File: src/rtl/m_control_fsm.sv
// rtl/m_control_fsm.sv - multicycle main control FSM; optional perf counters under M_CTRL_PERF_EN
module m_control_fsm #(
  parameter int CNT_W = 32
) (
  input  logic             clk,
  input  logic             rst_n,
  input  logic [15:0]      dec_i,
  input  logic             mem_ready,
  output logic             PCWrite,
  output logic             PCWriteCond,
  output logic             BranchNe,
  output logic [1:0]       PCSource,
  output logic             IorD,
  output logic             MemRead,
  output logic             MemWrite,
  output logic             IRWrite,
  output logic             RegWrite,
  output logic [1:0]       RegDst,
  output logic [1:0]       MemtoReg,
  output logic [1:0]       ALUSrcA,
  output logic [1:0]       ALUSrcB,
  output logic             ExtZero,
  output logic [2:0]       ALUOp,
  output logic             illegal,
  output logic [3:0]       state,
  output logic [CNT_W-1:0] cycle_cnt,
  output logic [CNT_W-1:0] instr_cnt
);

  typedef enum logic [3:0] {
    S_IF  = 4'd0,  S_ID  = 4'd1,  S_MA  = 4'd2,  S_MRD = 4'd3,
    S_MWR = 4'd4,  S_WBM = 4'd5,  S_EXR = 4'd6,  S_EXS = 4'd7,
    S_WBR = 4'd8,  S_EXI = 4'd9,  S_WBI = 4'd10, S_BR  = 4'd11,
    S_JMP = 4'd12, S_JR  = 4'd13
  } state_t;

  state_t state_q, state_d;

  // Decoder one-hot lines, named for readability
  logic d_rtype, d_shift, d_branch, d_bne, d_j, d_jal, d_jr, d_jalr;
  logic d_lw, d_sw, d_addi, d_slti, d_andi, d_ori, d_xori, d_lui;
  assign {d_lui, d_xori, d_ori, d_andi, d_slti, d_addi, d_sw, d_lw,
          d_jalr, d_jr, d_jal, d_j, d_bne, d_branch, d_shift, d_rtype} = dec_i;

  logic d_imm;
  assign d_imm = d_addi | d_slti | d_andi | d_ori | d_xori | d_lui;

  // State register; reset can abort an in-flight memory access at any time
  always_ff @(posedge clk or negedge rst_n) begin
    if (!rst_n) state_q <= S_IF;
    else        state_q <= state_d;
  end

  assign state = state_q;

  // Next state and per-state strobes; everything forced low while reset is held
  always_comb begin
    state_d     = state_q;
    PCWrite     = 1'b0;
    PCWriteCond = 1'b0;
    BranchNe    = 1'b0;
    PCSource    = 2'b00;
    IorD        = 1'b0;
    MemRead     = 1'b0;
    MemWrite    = 1'b0;
    IRWrite     = 1'b0;
    RegWrite    = 1'b0;
    RegDst      = 2'b00;
    MemtoReg    = 2'b00;
    ALUSrcA     = 2'b00;
    ALUSrcB     = 2'b00;
    ExtZero     = 1'b0;
    ALUOp       = 3'b000;
    illegal     = 1'b0;
    if (rst_n) begin
      case (state_q)
        S_IF: begin
          MemRead = 1'b1;
          if (mem_ready) begin
            IRWrite = 1'b1;
            PCWrite = 1'b1;
            ALUSrcB = 2'b01;
            state_d = S_ID;
          end
        end
        S_ID: begin
          ALUSrcB = 2'b11;
          if (d_lw | d_sw)          state_d = S_MA;
          else if (d_rtype)         state_d = S_EXR;
          else if (d_shift)         state_d = S_EXS;
          else if (d_imm)           state_d = S_EXI;
          else if (d_branch | d_bne) state_d = S_BR;
          else if (d_j | d_jal)     state_d = S_JMP;
          else if (d_jr | d_jalr)   state_d = S_JR;
          else begin
            illegal = 1'b1;
            state_d = S_IF;
          end
        end
        S_MA: begin
          ALUSrcA = 2'b01;
          ALUSrcB = 2'b10;
          state_d = d_lw ? S_MRD : S_MWR;
        end
        S_MRD: begin
          MemRead = 1'b1;
          IorD    = 1'b1;
          if (mem_ready) state_d = S_WBM;
        end
        S_MWR: begin
          MemWrite = 1'b1;
          IorD     = 1'b1;
          if (mem_ready) state_d = S_IF;
        end
        S_WBM: begin
          RegWrite = 1'b1;
          MemtoReg = 2'b01;
          state_d  = S_IF;
        end
        S_EXR: begin
          ALUSrcA = 2'b01;
          ALUOp   = 3'b010;
          state_d = S_WBR;
        end
        S_EXS: begin
          ALUSrcA = 2'b10;
          ALUOp   = 3'b010;
          state_d = S_WBR;
        end
        S_WBR: begin
          RegWrite = 1'b1;
          RegDst   = 2'b01;
          state_d  = S_IF;
        end
        S_EXI: begin
          ALUSrcA = 2'b01;
          ALUSrcB = 2'b10;
          ExtZero = d_andi | d_ori | d_xori;
          if (d_addi)      ALUOp = 3'b000;
          else if (d_slti) ALUOp = 3'b011;
          else if (d_andi) ALUOp = 3'b100;
          else if (d_ori)  ALUOp = 3'b101;
          else if (d_xori) ALUOp = 3'b110;
          else if (d_lui)  ALUOp = 3'b111;
          state_d = S_WBI;
        end
        S_WBI: begin
          RegWrite = 1'b1;
          state_d  = S_IF;
        end
        S_BR: begin
          ALUSrcA     = 2'b01;
          ALUOp       = 3'b001;
          PCWriteCond = 1'b1;
          PCSource    = 2'b01;
          BranchNe    = d_bne;
          state_d     = S_IF;
        end
        S_JMP: begin
          PCWrite  = 1'b1;
          PCSource = 2'b10;
          if (d_jal) begin
            RegWrite = 1'b1;
            RegDst   = 2'b10;
            MemtoReg = 2'b10;
          end
          state_d = S_IF;
        end
        S_JR: begin
          PCWrite  = 1'b1;
          PCSource = 2'b11;
          if (d_jalr) begin
            RegWrite = 1'b1;
            RegDst   = 2'b01;
            MemtoReg = 2'b10;
          end
          state_d = S_IF;
        end
        default: state_d = S_IF;
      endcase
    end
  end

`ifdef M_CTRL_PERF_EN
  logic retire;
  assign retire = ((state_q == S_MWR) && mem_ready) ||
                  (state_q == S_WBM) || (state_q == S_WBR) || (state_q == S_WBI) ||
                  (state_q == S_BR)  || (state_q == S_JMP) || (state_q == S_JR);

  logic [CNT_W-1:0] cycle_q, instr_q;

  // Free-running cycle counter and retired-instruction counter, both wrapping
  always_ff @(posedge clk or negedge rst_n) begin
    if (!rst_n) begin
      cycle_q <= '0;
      instr_q <= '0;
    end else begin
      cycle_q <= cycle_q + 1'b1;
      if (retire) instr_q <= instr_q + 1'b1;
    end
  end

  assign cycle_cnt = cycle_q;
  assign instr_cnt = instr_q;
`else
  assign cycle_cnt = '0;
  assign instr_cnt = '0;
`endif

endmodule
File: config.mk
export PLATFORM = ihp-sg13g2
export DESIGN_NAME = m_control_fsm
export DESIGN_NICKNAME = d
export VERILOG_FILES = /design/src/rtl/m_control_fsm.sv
export SDC_FILE = /design/constraint.sdc
export NUM_CORES = 1
export LEC_CHECK = 0
export ABC_AREA = 1
export BUFFER_PORTS_ARGS = -buffer_cell sg13g2_buf_2
export CAP_MARGIN = 20
export CORE_MARGIN = 35
export CORE_UTILIZATION = 42
export DETAILED_ROUTE_END_ITERATION = 10
export GPL_ROUTABILITY_DRIVEN = 0
export PLACE_DENSITY = 0.94
export SYNTH_ARGS = -nofsm -noshare
export SYNTH_HDL_FRONTEND = slang
export SYNTH_SLANG_ARGS = --single-unit
File: constraint.sdc
create_clock -name clk -period 2.2 [get_ports clk]
set_input_delay 0.22 -clock clk [delete_from_list [all_inputs] [get_ports clk]]
set_output_delay 0.22 -clock clk [all_outputs]
set_load 0.01 [all_outputs]
# Word-level counts from Yosys, hierarchy flattened
# Cells that the tools add are included.
# totals
register_bits,4
output_inout_bits,91
wordCells,101
# op_classes
eq_ne,16
n_mux,64
bitwise,11
reduce_logical,9
# op_table
op,n
two-way mux 4 bit,10
two-way mux 1 bit,30
case mux 4 bit (7 select lines),1
"== test 4 bit, second input constant",6
two-way mux 3 bit,8
case mux 2 bit (3 select lines),4
"== test 4 x 3 -> 1 bit, second input constant",4
two-way mux 2 bit,7
bitwise OR 1 bit,11
OR reduction 2 bit,5
case mux 3 bit (3 select lines),1
"== test 4 x 2 -> 1 bit, second input constant",2
"!= test 2 bit, second input constant",3
"== test 4 x 1 -> 1 bit, second input constant",1
logical NOT 4 bit,1
case mux 2 bit (2 select lines),1
AND reduction 4 bit,1
OR reduction 4 bit,1
case mux 1 bit (3 select lines),1
OR reduction 3 bit,1
case mux 1 bit (2 select lines),1

# Logic depth before layout (Yosys ltp)
# Gate-level depths: netlist of run 1.
# logic_depth
depth_word,11
depth_mapped,10
ltp_nobuf,9

# Least setup slack after synthesis of run 1
# Ideal clock, no wire load.
# synth_path
path_kind,flip-flop to output port
from,register state_q[1] (netlist: state[1])
to,output BranchNe
t_arrival_ns,0.810
t_required_ns,1.980
slack_ns,1.170
stages_incl_launch_ff,8
cell_sequence,dfrbpq_1 -> buf_8 -> nand2_1 -> nor2_1 -> inv_1 -> nor2_1 -> inv_1 -> nor2b_1
# synth_between
elab_chain_cells,3
# synth_rtl
element,line,text
start: declaration,37,"state_t state_q, state_d;"
start signal: assignment,51,else state_q <= state_d;
== test 4 bit,76,case (state_q)
two-way mux 1 bit,76,
two-way mux 1 bit,75,if (rst_n) begin
end: declaration,11,"output logic BranchNe,"
# No other way between the ends.

# Worst setup path in the final report of run 1
# layout_path
from,register state_q[1] (netlist: state[1])
to,output ALUOp[1]
# layout_between
elab_chain_cells,4
# layout_rtl
element,line,text
== test 4 x 3 -> 1 bit,76,
OR reduction 2 bit (no source line),-,
case mux 3 bit (3 select lines) (*),76,
two-way mux 3 bit (*),75,
end: declaration,23,"output logic [2:0] ALUOp,"
# Mark *: on every way between the ends. The rest lies on a longest branch, timed or not.

==> run metrics, run 1 <==
Root Buffer buf_2; R2R Path End state[0]; RSZ-0062 raised after global routing no; Internal 304.2 µW; max-fanout violation count 0; Final period util 63.09%; Post-DP HPWL 6.433 mm; commonest non-fill, non-tap cells in the layout tielo, buf_2, inv_1, nand2_1, nor2_1; insertion delay to the later sink of the worst-skew pair 0.14 ns; core area 3861 µm²; Overall Global Routing Usage 4.952%; Vias/cell 4.267; first-pass GRT wire length 9.036 mm; Worst-Margin Slew 0.1771 ns; CP Capture Point ALUOp[1]; status finished clean; FP Rows 16; clock network power share 7.5%; R2R Path Start state[1]; kind of start point of the critical path flip-flop; Sink Count 4; Clock transition at path regs 0.03 ns; minimum clock period 1.388 ns; post-CTS setup buffer count 0; leading cell type in the layout, fill and taps excluded tielo; Non-Filler Instances 251; 1st-iter DRT viols 41; setup violators final 0; CTS Buffer Depth 2; FMAX 0.7205 GHz; Syn. warnings 1; chip height 134.0 µm; post-synthesis average cell area 8.515 µm²; DRC viols 0; CP Capture Type output pin; Placed Cells incl. Taps 248; Setup Total Neg Slack 0 ns; # hold bufs at CTS 0; sequential area share after synthesis 11.39%; TritonCTS Buffers 3; FF+latch count, synth 4; synthesized area 1720 µm²; # Max-Cap Violations 0; Setup crit start state[1]; proportion of total power due to net switching 50.14%; ANT nets after route 0; number of library cell types mapped by synthesis 20; sequential power share 29.1%; Final Skew 0.005263 ns; routed wire length 6.869 mm; R2R setup slack 1.13 ns; initial antenna violation count 0; Largest register FFs 4; cells after synthesis 202; total gr overflow 0; Wirelength per Cell 27.37 µm; CTS tree done; largest net degree at the start of global routing 9; Final Hold Fails 0; Max transition margin 92.94%; Final #Nets 272; P_leak 111.3 nW; fin. max-slew vios 0; Comb pwr share 63.4%; Worst Reg-to-Reg Cells 8; Peak VDD IR 0.001844 V; Ports 110; Port Buffers 45; vias in the first global route 1,065; htree depth 1; arrival time worst endpoint 1.17 ns; Die W 134.0 µm; crit-path max FO 7; Die ar. 17,950 µm²; Hold Crit Class in -> reg; required time of the critical path 1.98 ns; share of cells above drive strength 1 24.70%; Layout Area Growth over Synthesis 24.79%; First-pass DRT Iterations 4; n_taps 0; Antenna Diode Count 0; NetSw 306.0 µW; Setup CP Type reg -> out; via count 1,071; post-cts resize count 0; PD cells 284.3 nW/µm²; Initial Util 44.55%
[how the worst min path moves through the flow]
stage          endpoint      from  cells past startpoint
6_report       state[2]  dec_i[9]                      4
5_1_grt        state[2]  dec_i[9]                      4
4_1_cts        state[2]  dec_i[9]                      4
3_5_place_dp   state[2]  state[2]                      2
3_3_place_gp   state[2]  state[2]                      2
2_1_floorplan  state[0]     rst_n                      0
[Yosys cell counts]
master / number / area (µm²)
buf_8: 1 / 23.59
nand2_1: 27 / 196.0
and3_1: 1 / 12.70
inv_2: 3 / 21.77
inv_1: 29 / 157.9
a21o_1: 2 / 25.40
o21ai_1: 5 / 45.36
nor2_1: 26 / 188.7
dfrbpq_1: 4 / 196.0
nand2_2: 6 / 65.32
nor2_2: 5 / 54.43
tielo: 1 / 7.258
nor4_1: 2 / 21.77
nand4_1: 2 / 21.77
nand2b_1: 1 / 9.072
buf_1: 64 / 464.5
nor2b_1: 3 / 27.22
nor3_1: 5 / 45.36
nand3_1: 6 / 54.43
a21oi_1: 9 / 81.65
[critical path, cell delays in order, from the launching register on]
cell      delay (ns)
dfrbpq_1        0.23
buf_1           0.13
inv_1           0.07
nand2_2         0.09
nor2_2          0.09
nand2_2         0.09
nor2_1          0.09
inv_1           0.05
o21ai_1         0.08
buf_2           0.11
[power by group through the flow]
stage | clock network (mW) | registers, mW | logic [mW]
after floorplan | 0 | 0.173 | 0.272
after CTS | 0.0470 | 0.178 | 0.378
after global placement | 0 | 0.180 | 0.372
after global routing | 0.0501 | 0.181 | 0.431
final | 0.0460 | 0.177 | 0.387
after detailed placement | 0 | 0.179 | 0.377
[cell families after synthesis]
kind of cell	count (synthesis)	synth area share (%)
flip-flops	4	11.39
AO/OA/AOI/OAI	16	8.861
buffers and inverters	97	38.82
other	1	0.4219
AND/OR/NAND/NOR	84	40.51
[final cells by class]
| class | instances | area (µm²) |
|---|---|---|
| fillers | 252 | 1715 |
| inverters | 32 | 179.6 |
| repair buffers | 48 | 430.0 |
| clock buffers | 3 | 27.22 |
| flip-flops and latches | 4 | 196.0 |
| tie cells | 64 | 464.5 |
| multi-input cells | 100 | 849.1 |
[per-layer routing]
| layer | global-route usage [%] | wire length [µm] | vias up |
|---|---|---|---|
| Metal4 | 0 | 63 | 0 |
| Metal2 | 12.27 | 3653 | 464 |
| Metal3 | 7.989 | 3152 | 18 |
| Metal5 | 0 | 0 | - |
| Metal1 | - | - | 589 |
[metrics by stage]
stage	setup slack, ns	power, mW	util, %	hold WS [ns]	area [µm²]
2_1_floorplan	1.170	0.4456	-	0.3170	2177
3_3_place_gp	0.9925	0.5517	54.89	0.3551	2119
3_5_place_dp	0.9541	0.5555	54.89	0.3547	2119
4_1_cts	0.8140	0.6034	55.59	0.2979	2146
5_1_grt	0.6927	0.6620	55.59	0.3039	2146
6_report	0.8121	0.6103	55.59	0.3042	2146
(Power assumes the default switching activity.)
==> inputs of run 2 (changes only) <==
- CORE_UTILIZATION: 42 -> 35
- PLACE_DENSITY: 0.94 -> 0.84
- clock period: 2.2 -> 1.15 ns (I/O delays scaled with it)
==> run metrics, run 2 (synthesized netlist as in run 1, its figures left out) <==
kind of start point of the critical path flip-flop; CTS tree done; Clock transition at path regs 0.03 ns; FMAX 0.9182 GHz; Port Buffers 45; # hold bufs at CTS 0; Layout Area Growth over Synthesis 33.33%; Worst-Margin Slew 0.1658 ns; 1st-iter DRT viols 77; initial antenna violation count 0; PD cells 589.4 nW/µm²; required time of the critical path 1.03 ns; first-pass GRT wire length 9.475 mm; chip height 140.1 µm; share of cells above drive strength 1 29.23%; Post-DP HPWL 6.586 mm; FP Rows 17; Die W 140.1 µm; Initial Util 38.46%; Overall Global Routing Usage 4.680%; Peak VDD IR 0.002586 V; P_leak 141.7 nW; Setup CP Type reg -> out; Hold Crit Class in -> reg; layout filler cell count 292; Ports 110; First-pass DRT Iterations 4; setup violators final 0; Sink Count 4; fin. max-slew vios 0; Final Hold Fails 0; max-fanout violation count 0; Root Buffer buf_4; total gr overflow 0; CP Capture Type output pin; Final #Nets 281; Final Skew 0.0003394 ns; via count 1,122; DRC viols 0; arrival time worst endpoint 0.97 ns; # Max-Cap Violations 0; Final Cell Area 2293 µm²; DP Area 2126 µm²; Vias/cell 4.315; Die ar. 19,630 µm²; wl on Metal2 3.965 mm; hold_ws 0.1924 ns; crit-path max FO 5; Largest register FFs 4; commonest non-fill, non-tap cells in the layout tielo, buf_2, inv_1, nand2_1, nor2_1; htree depth 1; TritonCTS Buffers 3; Metal4 routed WL 123 µm; vias in the first global route 1,140; final core occ 51.28%; leading cell type in the layout, fill and taps excluded tielo; total power draw 1.352 mW; CTS Buffer Depth 2; Antenna Diode Count 0; Metal3 WL post-DR 3.189 mm; insertion delay to the later sink of the worst-skew pair 0.15 ns; routed wire length 7.278 mm; n_taps 0; status finished clean; Final period util 94.71%; Wirelength per Cell 27.99 µm; core area 4473 µm²; ANT nets after route 0; largest net degree at the start of global routing 9; Max transition margin 93.39%; minimum clock period 1.089 ns
## run 2: path summary, 6_finish.rpt
path / from / endpoint / slack [ns] / depth (start not counted)
max: state[1] / RegWrite / 0.06 / 9
min: dec_i[9] / state[2] / 0.19 / 4
max reg2reg: state[3] / state[0] / 0.11 / 9
min reg2reg: state[3] / state[3] / 0.32 / 2
max in group asynchronous: rst_n / state[1] / 0.80 / 2
min in group asynchronous: rst_n / state[0] / 0.33 / 2
## run 2: metal layers
metal | vias to the layer above | track usage [%] | share of wire [%]
Metal5 | - | 0 | 0
Metal4 | 0 | 0 | 1.7
Metal3 | 29 | 7.509 | 44
Metal2 | 487 | 11.63 | 54
Metal1 | 606 | - | -
## run 2: power by group
group          internal (mW)  total [mW]  switching (mW)
clock                 0.0945       0.130          0.0350
combinational          0.331       0.875           0.544
sequential             0.283       0.347          0.0638
## run 2: timing repair
| action | CTS | global route |
|---|---|---|
| setup buffers | 2 | 6 |
| setup endpoints to repair | 8 | 12 |
| resized for setup | 4 | 11 |
| pin swaps | 1 | 4 |
## run 2: area by class of cell
type	instances	area [µm²]	area share [%]
Multi-Input combinational cell	100	889.1	38.77
Timing Repair Buffer	57	511.7	22.31
Tie cell	64	464.5	20.25
Sequential cell	4	201.4	8.782
Inverter	32	183.3	7.990
Clock buffer	3	43.55	1.899
## run 2: stage by stage
stage / setup WS [ns] / instances / setup TNS, ns
finish: 0.06089 / 260 / 0
global route: -0.01242 / 260 / -0.02979
CTS: 0.002604 / 254 / 0
detailed placement: 0.1323 / 249 / 0
global placement: 0.1281 / 249 / 0
floorplan: 0.2250 / 265 / 0
## run 2: critical path, stage by stage, from the launching register on
cell	delay (ns)
dfrbpq_1	0.23
inv_1	0.07
nand2_2	0.05
buf_1	0.08
inv_1	0.03
nand2_1	0.06
nor2_2	0.04
nor2_1	0.08
nand3_1	0.08
buf_2	0.10
==> inputs of run 3 (changes only) <==
- MAX_ROUTING_LAYER: unset -> Metal4
==> run metrics, run 3 (synthesized netlist as in run 1, its figures left out) <==
Largest register FFs 4; slowest cell on the critical path dfrbpq_1; Final Skew 0.0009849 ns; initial antenna violation count 0; total gr overflow 0; final core occ 51.28%; DRC viols 0; core area 4473 µm²; Clock transition at path regs 0.03 ns; Post-DP HPWL 6.586 mm; Metal3 WL post-DR 3.195 mm; status finished clean; pre-CTS setup slack 0.1323 ns; commonest non-fill, non-tap cells in the layout tielo, buf_2, inv_1, nand2_1, nor2_1; Die ar. 19,630 µm²; Metal4 routed WL 129 µm; total power draw 1.355 mW; minimum clock period 1.091 ns; PD cells 590.7 nW/µm²; Setup CP Type reg -> out; Final #Nets 281; TritonCTS Buffers 3; via count 1,111; leading cell type in the layout, fill and taps excluded tielo; wl on Metal2 3.954 mm; kind of start point of the critical path flip-flop; FMAX 0.9168 GHz; Final period util 94.85%; htree depth 1; Die W 140.1 µm; Antenna Diode Count 0; n_taps 0; largest net degree at the start of global routing 9; most frequent CP cell inv_1; First-pass DRT Iterations 4; Initial Util 38.46%; max-fanout violation count 0; required time of the critical path 1.03 ns; arrival time worst endpoint 0.98 ns; chip height 140.1 µm; Hold Crit Class in -> reg; Overall Global Routing Usage 6.470%; Root Buffer buf_4; insertion delay to the later sink of the worst-skew pair 0.15 ns; vias in the first global route 1,140; Port Buffers 45; Max transition margin 93.43%; # hold bufs at CTS 0; Sink Count 4; top sig layer Metal4; first-pass GRT wire length 9.475 mm; Worst-Margin Slew 0.1646 ns; Layout Area Growth over Synthesis 33.33%; critical-path cell list inv_1, nand2_2, buf_1, inv_1, nand2_1, nor2_2, nor2_1, nand3_1, buf_2; Final Hold Fails 0; layout filler cell count 292; P_leak 141.7 nW; FP Rows 17; Setup Total Neg Slack 0 ns; share of cells above drive strength 1 29.23%; hold path depth 4; Ports 110; CTS Buffer Depth 2; setup ws final 0.05925 ns; Peak VDD IR 0.002580 V; Wirelength per Cell 28.00 µm; Worst Reg-to-Reg Cells 9; fin. max-slew vios 0; setup violators final 0; # Max-Cap Violations 0; Max stage delay on crit path 0.23 ns; crit-path max FO 5; Vias/cell 4.273; 1st-iter DRT viols 49; routed wire length 7.280 mm; CTS tree done; CP Capture Type output pin; ANT nets after route 0
## run 3: power by group
part	internal, mW	switching (mW)	total, mW
sequential	0.283	0.0653	0.348
combinational	0.331	0.545	0.876
clock	0.0945	0.0358	0.130
total	0.709	0.646	1.35
## run 3: repair_timing
action / in CTS / in global routing
pin swaps: 1 / 4
gates resized for setup: 4 / 11
setup endpoints to repair: 8 / 12
setup buffers: 2 / 6
## run 3: worst paths after layout
check | from | endpoint | slack, ns
min in group asynchronous | rst_n | state[0] | 0.33
worst min-delay path | dec_i[9] | state[2] | 0.19
worst max register to register | state[3] | state[0] | 0.11
worst max-delay path | state[1] | RegWrite | 0.06
max in group asynchronous | rst_n | state[1] | 0.80
worst min register to register | state[3] | state[3] | 0.32
## run 3: area by class of cell
class                      count  area [µm²]  area share (%)
multi-input combinational    100       889.1           38.77
sequential                     4       201.4           8.782
tie                           64       464.5           20.25
clock buffer                   3       43.55           1.899
inverter                      32       183.3           7.990
timing repair buffer          57       511.7           22.31
## run 3: stage by stage
stage	area, µm²	hold slack [ns]	instances
detailed placement	2126	0.3106	249
finish	2293	0.1918	260
global placement	2126	0.3096	249
floorplan	2177	0.2120	265
global route	2293	0.2036	260
CTS	2199	0.1861	254
## run 3: critical path, delay by kind of cell (launching register included)
| kind | cells | cell delay (ns) |
|---|---|---|
| AND/OR/NAND/NOR | 5 | 0.31 |
| buffers and inverters | 4 | 0.28 |
| flip-flops | 1 | 0.23 |
## run 3: metal layers
metal   global-route usage [%]  vias to the layer above
Metal5                       -                        -
Metal4                       0                        0
Metal3                   7.509                       27
Metal2                   11.63                      478
Metal1                       -                      606
